<file path="src/rtl/life_support_controller_if.sv">
// rtl/life_support_controller_if.sv - telemetry/command bundle between plant side and supervisory controller
interface life_support_controller_if #(
    parameter int N = 32
);
    logic [N-1:0] shield;
    logic [N-1:0] temp;
    logic [N-1:0] pwr;
    logic [N-1:0] o2;
    logic         fatal;
    logic         threat;
    logic [3:0]   mode;
    logic         chrg;
    logic         o2sup;
    logic         alarm;
    logic [2:0]   state;

    modport master (
        output shield, temp, pwr, o2, fatal, threat,
        input  mode, chrg, o2sup, alarm, state
    );

    modport slave (
        input  shield, temp, pwr, o2, fatal, threat,
        output mode, chrg, o2sup, alarm, state
    );
endinterface

</file>
<file path="src/rtl/life_support_controller.sv">
// rtl/life_support_controller.sv - supervisory FSM with hysteresis and minimum dwell driving plant commands
module life_support_controller #(
    parameter int N        = 32,
    parameter int SH_LOW   = 50,
    parameter int SH_HIGH  = 100,
    parameter int PWR_LOW  = 20,
    parameter int PWR_HIGH = 200,
    parameter int O2_LOW   = 30,
    parameter int O2_HIGH  = 90,
    parameter int TEMP_HOT = 90,
    parameter int DWELL    = 8
) (
    input  logic                      clk,
    input  logic                      rst,
    life_support_controller_if.slave  bus
);
    localparam int CW = $clog2(DWELL + 1);

    typedef enum logic [2:0] {
        CRUISE   = 3'd0,
        DEFEND   = 3'd1,
        STEALTH  = 3'd2,
        RECHARGE = 3'd3,
        EMERG    = 3'd4
    } state_t;

    state_t        cur;
    state_t        nxt;
    logic [CW-1:0] cnt;
    logic [3:0]    mode_q;
    logic          chrg_q;
    logic          o2sup_q;
    logic          alarm_q;

    logic dwell_done;
    logic pwr_low;
    logic pwr_full;
    logic shield_low;
    logic shield_full;
    logic hot;
    logic o2_low;
    logic o2_below_high;
    logic stealth_ok;

    assign dwell_done    = (cnt == CW'(DWELL));
    assign pwr_low       = (bus.pwr < N'(PWR_LOW));
    assign pwr_full      = (bus.pwr >= N'(PWR_HIGH));
    assign shield_low    = (bus.shield < N'(SH_LOW));
    assign shield_full   = (bus.shield >= N'(SH_HIGH));
    assign hot           = (bus.temp >= N'(TEMP_HOT));
    assign o2_low        = (bus.o2 < N'(O2_LOW));
    assign o2_below_high = (bus.o2 < N'(O2_HIGH));
    assign stealth_ok    = bus.threat && shield_low && !hot;

    // Next-state selection; branch order within each state encodes priority.
    always_comb begin
        nxt = cur;
        if (bus.fatal) begin
            nxt = EMERG;
        end else begin
            case (cur)
                EMERG: nxt = CRUISE;
                CRUISE: begin
                    if (pwr_low)         nxt = RECHARGE;
                    else if (stealth_ok) nxt = STEALTH;
                    else if (bus.threat) nxt = DEFEND;
                end
                DEFEND: begin
                    if (pwr_low)                                      nxt = RECHARGE;
                    else if (dwell_done && stealth_ok)                nxt = STEALTH;
                    else if (dwell_done && !bus.threat && shield_full) nxt = CRUISE;
                end
                STEALTH: begin
                    if (hot)                             nxt = DEFEND;
                    else if (pwr_low)                    nxt = RECHARGE;
                    else if (dwell_done && !bus.threat)  nxt = CRUISE;
                end
                RECHARGE: begin
                    if (dwell_done && pwr_full) nxt = CRUISE;
                end
                default: nxt = CRUISE;
            endcase
        end
    end

    always_ff @(posedge clk) begin
        if (rst) begin
            cur     <= CRUISE;
            cnt     <= '0;
            mode_q  <= 4'b0000;
            chrg_q  <= 1'b0;
            o2sup_q <= 1'b0;
            alarm_q <= 1'b0;
        end else begin
            cur <= nxt;
            if (nxt != cur)      cnt <= '0;
            else if (!dwell_done) cnt <= cnt + CW'(1);

            case (nxt)
                DEFEND:  mode_q <= 4'b0100;
                STEALTH: mode_q <= 4'b1000;
                default: mode_q <= 4'b0000;
            endcase
            chrg_q  <= (nxt == RECHARGE) || (nxt == EMERG);
            // Supply latches on below O2_LOW and holds until O2_HIGH is reached.
            o2sup_q <= (nxt == EMERG) || o2_low || (o2sup_q && o2_below_high);
            alarm_q <= (nxt == EMERG) || o2_low;
        end
    end

    assign bus.state = cur;
    assign bus.mode  = mode_q;
    assign bus.chrg  = chrg_q;
    assign bus.o2sup = o2sup_q;
    assign bus.alarm = alarm_q;
endmodule

</file>
<file path="src/flat_wrapper.sv">
// flat-port wrapper written by rule: the top's interface ports become plain ports
module life_support_controller_flat 
#(
    parameter int N        = 32,
    parameter int SH_LOW   = 50,
    parameter int SH_HIGH  = 100,
    parameter int PWR_LOW  = 20,
    parameter int PWR_HIGH = 200,
    parameter int O2_LOW   = 30,
    parameter int O2_HIGH  = 90,
    parameter int TEMP_HOT = 90,
    parameter int DWELL    = 8
)
  (clk, rst, bus_shield, bus_temp, bus_pwr, bus_o2, bus_fatal, bus_threat, bus_mode, bus_chrg, bus_o2sup, bus_alarm, bus_state);
  life_support_controller_if #(.N(N)) bus_i ();
  input  logic clk;
  input  logic rst;
  input wire logic [$bits(bus_i.shield)-1:0] bus_shield;
  input wire logic [$bits(bus_i.temp)-1:0] bus_temp;
  input wire logic [$bits(bus_i.pwr)-1:0] bus_pwr;
  input wire logic [$bits(bus_i.o2)-1:0] bus_o2;
  input wire logic [$bits(bus_i.fatal)-1:0] bus_fatal;
  input wire logic [$bits(bus_i.threat)-1:0] bus_threat;
  output wire logic [$bits(bus_i.mode)-1:0] bus_mode;
  output wire logic [$bits(bus_i.chrg)-1:0] bus_chrg;
  output wire logic [$bits(bus_i.o2sup)-1:0] bus_o2sup;
  output wire logic [$bits(bus_i.alarm)-1:0] bus_alarm;
  output wire logic [$bits(bus_i.state)-1:0] bus_state;
  assign bus_i.shield = bus_shield;
  assign bus_i.temp = bus_temp;
  assign bus_i.pwr = bus_pwr;
  assign bus_i.o2 = bus_o2;
  assign bus_i.fatal = bus_fatal;
  assign bus_i.threat = bus_threat;
  assign bus_mode = bus_i.mode;
  assign bus_chrg = bus_i.chrg;
  assign bus_o2sup = bus_i.o2sup;
  assign bus_alarm = bus_i.alarm;
  assign bus_state = bus_i.state;
  life_support_controller #(.N(N), .SH_LOW(SH_LOW), .SH_HIGH(SH_HIGH), .PWR_LOW(PWR_LOW), .PWR_HIGH(PWR_HIGH), .O2_LOW(O2_LOW), .O2_HIGH(O2_HIGH), .TEMP_HOT(TEMP_HOT), .DWELL(DWELL)) u_core (.clk(clk), .rst(rst), .bus(bus_i));
endmodule
</file>
<file path="config.mk">
export PLATFORM = ihp-sg13g2
export DESIGN_NAME = life_support_controller_flat
export DESIGN_NICKNAME = d
export VERILOG_FILES = /design/src/rtl/life_support_controller_if.sv /design/src/rtl/life_support_controller.sv /design/src/flat_wrapper.sv
export SDC_FILE = /design/constraint.sdc
export NUM_CORES = 1
export LEC_CHECK = 0
export BUFFER_PORTS_ARGS = -buffer_cell sg13g2_buf_4
export CORE_MARGIN = 20
export CORE_UTILIZATION = 32
export DETAILED_ROUTE_END_ITERATION = 8
export PLACE_DENSITY_LB_ADDON = 0.08
export SYNTH_ARGS = -nofsm -noshare
export SYNTH_HDL_FRONTEND = slang
export SYNTH_SLANG_ARGS = --single-unit
</file>
<file path="constraint.sdc">
create_clock -name clk -period 1.7 [get_ports clk]
set_clock_uncertainty 0.2 [all_clocks]
set_input_delay 0.17 -clock clk [delete_from_list [all_inputs] [get_ports clk]]
set_output_delay 0.17 -clock clk [all_outputs]
set_load 0.01 [all_outputs]
</file>
==> out/metrics.yaml <==
run_status: "finished clean"
cts_tree: "done"
leakagePower_nw: 121
dr.pass1.iters: 4
drv_slew: 0
endpoint_kind: "register"
worst_slack_ns: 0.0768
synth_top_area_cell: "dfrbpq_1"
crit_type: "in2reg"
antenna_found_initial: 0
max-cap-violations: 0
hold_violations: 0
maxSlewHeadroom_pct: 91.7
port_buffers: 134
arrival_ns: 1.46
place_ws_ns: -0.140
yosysTopAreaCellShare_pct: 31.0
vias: 1623
p_int_mw: 0.618
fmax_mhz: 616
nFillCells: 255
diodes: 0
drc_errors: 0
pwr_density_cell_nw_per_um2: 176
min_path_type: "in2reg"
rows: 19
final_cells: 309
tap_cells: 0
clk_path_buf_depth: 2
power_frac_comb_pct: 30.2
syn2layout_area_growth_pct: 122
die-area_sq_um: 13700
multi_input_area_sq_um: 1290
place_congestion: 0.658
grt_pass1_vias: 1649
wl_per_cell_microns: 29.2
die_y_microns: 117
synth_area_sq_um: 1890
synth_area_leaders: "dfrbpq_1 (31%), nor4_1 (10%), nor4_2 (5.7%)"
globalRouteOverflowTotal: 0
grtUsageTotal_pct: 9.03
cts-root-buf: "buf_4"
ir_worst_vdd_mv: 1.12
switchingPower_mw: 0.119
p_seq_share_pct: 53.5
numCtsBuffers: 3
startpoint_type: "input pin"
seq_area_sq_um: 588
clk_pin_slew_ns: 0.04
ys_ff_latch: 12
clock_sinks: 12
swShare_pct: 16.1
dr_wl_metal3_mm: 3.66
vias_per_cell: 5.25
yosysMostFrequentCell: "nor4_1"
drt_iter0_drc: 57
nets: 443
syn_avg_cell_area_sq_um: 13.9
dp_cells: 301
tns_ns: 0
worstPathRequired_ns: 1.54
ios: 142
period_minus_slack_ns: 1.62
period_share_pct: 95.5
utilization_pct: 76.6
drv_fanout: 0
worst_pin_slew_ns: 0.209
pwr-share-clk_pct: 16.3
clk_latency_ns: 0.17
ys_top_cells_by_count: "nor4_1 (18), dfrbpq_1 (12), nor3_1 (10)"
wl_mm: 9.03
initial_core_util_pct: 34.6
syn_inst: 136
yosysUniqueCellTypes: 29
core_sq_um: 5480
drtAntennaViolNets: 0
setup_violations: 0
cts_max_level: 1
dp_hpwl_mm: 8.27
drive_above_1_share_pct: 48.2
die_w_microns: 117
yosysSeqAreaShare_pct: 31.0
rsz0062_at_grt: "yes"
synthFlopType: "dfrbpq_1"
grt_pass1_wl_mm: 13.1
yosysWarningCount: 1
dr_wl_metal4_microns: 168
crit_fanout: 4
grt_max_degree: 8
wl_metal2_mm: 5.20
[layout make-up]
class | instances | share of cell area (%)
multi-input cells | 117 | 30.8
tie cells | 14 | 2.42
repair buffers | 160 | 51.4
flip-flops and latches | 12 | 14.0
clock buffers | 3 | 1.04
inverters | 3 | 0.389
[final timing paths]
path	from	endpoint	slack [ns]	depth (start not counted)
setup / recovery	bus_shield[17]	u_core.cnt[1]	0.08	9
hold / removal	bus_o2[6]	u_core.bus.o2sup	0.05	4
setup reg to reg	u_core.cnt[1]	u_core.cnt[1]	0.09	8
hold reg to reg	u_core.bus.o2sup	u_core.bus.o2sup	0.13	2
[cells by family after synthesis]
kind of cell              count (synthesis)  share of synthesized area [%]
AOI/OAI and AO/OA                        23                           13.1
xor gates and xnor gates                  3                           2.30
buffers and inverters                     5                           1.63
DFF                                      12                           31.0
other                                     2                          0.766
and+or+nand+nor                          91                           51.2
[layout by cell type (no fill, tap or decap), types with 3 or more instances in the layout]
cell and count:
nand3_1 9, nor4_1 16, nor2_1 8, or3_1 4
and3_1 4, o21ai_1 7, dfrbpq_1 12, nor2b_1 5
tiehi 12, nor3_1 10, and2_1 6, nand4_1 4
nor4_2 7, inv_1 3, and4_1 5, a21o_1 6
a21oi_1 6, buf_1 22, buf_4 137, nand2_1 5
[critical path: stages]
cell	delay, ns
buf_4	0.06
nor4_1	0.16
and3_1	0.17
and4_1	0.16
buf_1	0.08
nand4_1	0.14
a221oi_1	0.25
a21oi_2	0.14
nor3_1	0.13
[what timing repair did]
action,in CTS,in global routing
resized for setup,0,4
hold endpoints to repair,2,0
setup buffers,0,3
endpoints found under the setup margin,0,5
hold buffers,2,0
[per-layer routing]
layer	global-route usage, %	vias up	share of wire (%)
Metal2	24.3	709	58
Metal4	0.103	0	1.9
Metal1	-	870	-
Metal5	0	-	0
Metal3	13.1	44	41
[stage by stage]
step | hold slack, ns | instance area [sq um] | total power [mW]
2_1_floorplan | 0.0259 | 1980 | 0.433
3_3_place_gp | 0.0873 | 4070 | 0.607
3_5_place_dp | 0.121 | 4070 | 0.615
4_1_cts | 0.0495 | 4140 | 0.738
5_1_grt | 0.0492 | 4200 | 0.761
6_report | 0.0481 | 4200 | 0.737
[registers in the layout, summed over array words and instances (netlist names)]
name / flops
u_core.bus.alarm: 1
u_core.bus.chrg: 1
u_core.bus.mode: 2
u_core.bus.o2sup: 1
u_core.bus.state: 3
u_core.cnt: 4
[power by group through the flow]
stage / Combinational (mW) / Clock (mW) / Sequential (mW)
6_report: 0.222 / 0.120 / 0.394
5_1_grt: 0.236 / 0.130 / 0.395
4_1_cts: 0.220 / 0.124 / 0.394
3_5_place_dp: 0.216 / 0 / 0.399
3_3_place_gp: 0.209 / 0 / 0.398
2_1_floorplan: 0.0333 / 0 / 0.400
Power figures use the tool's default switching activity.
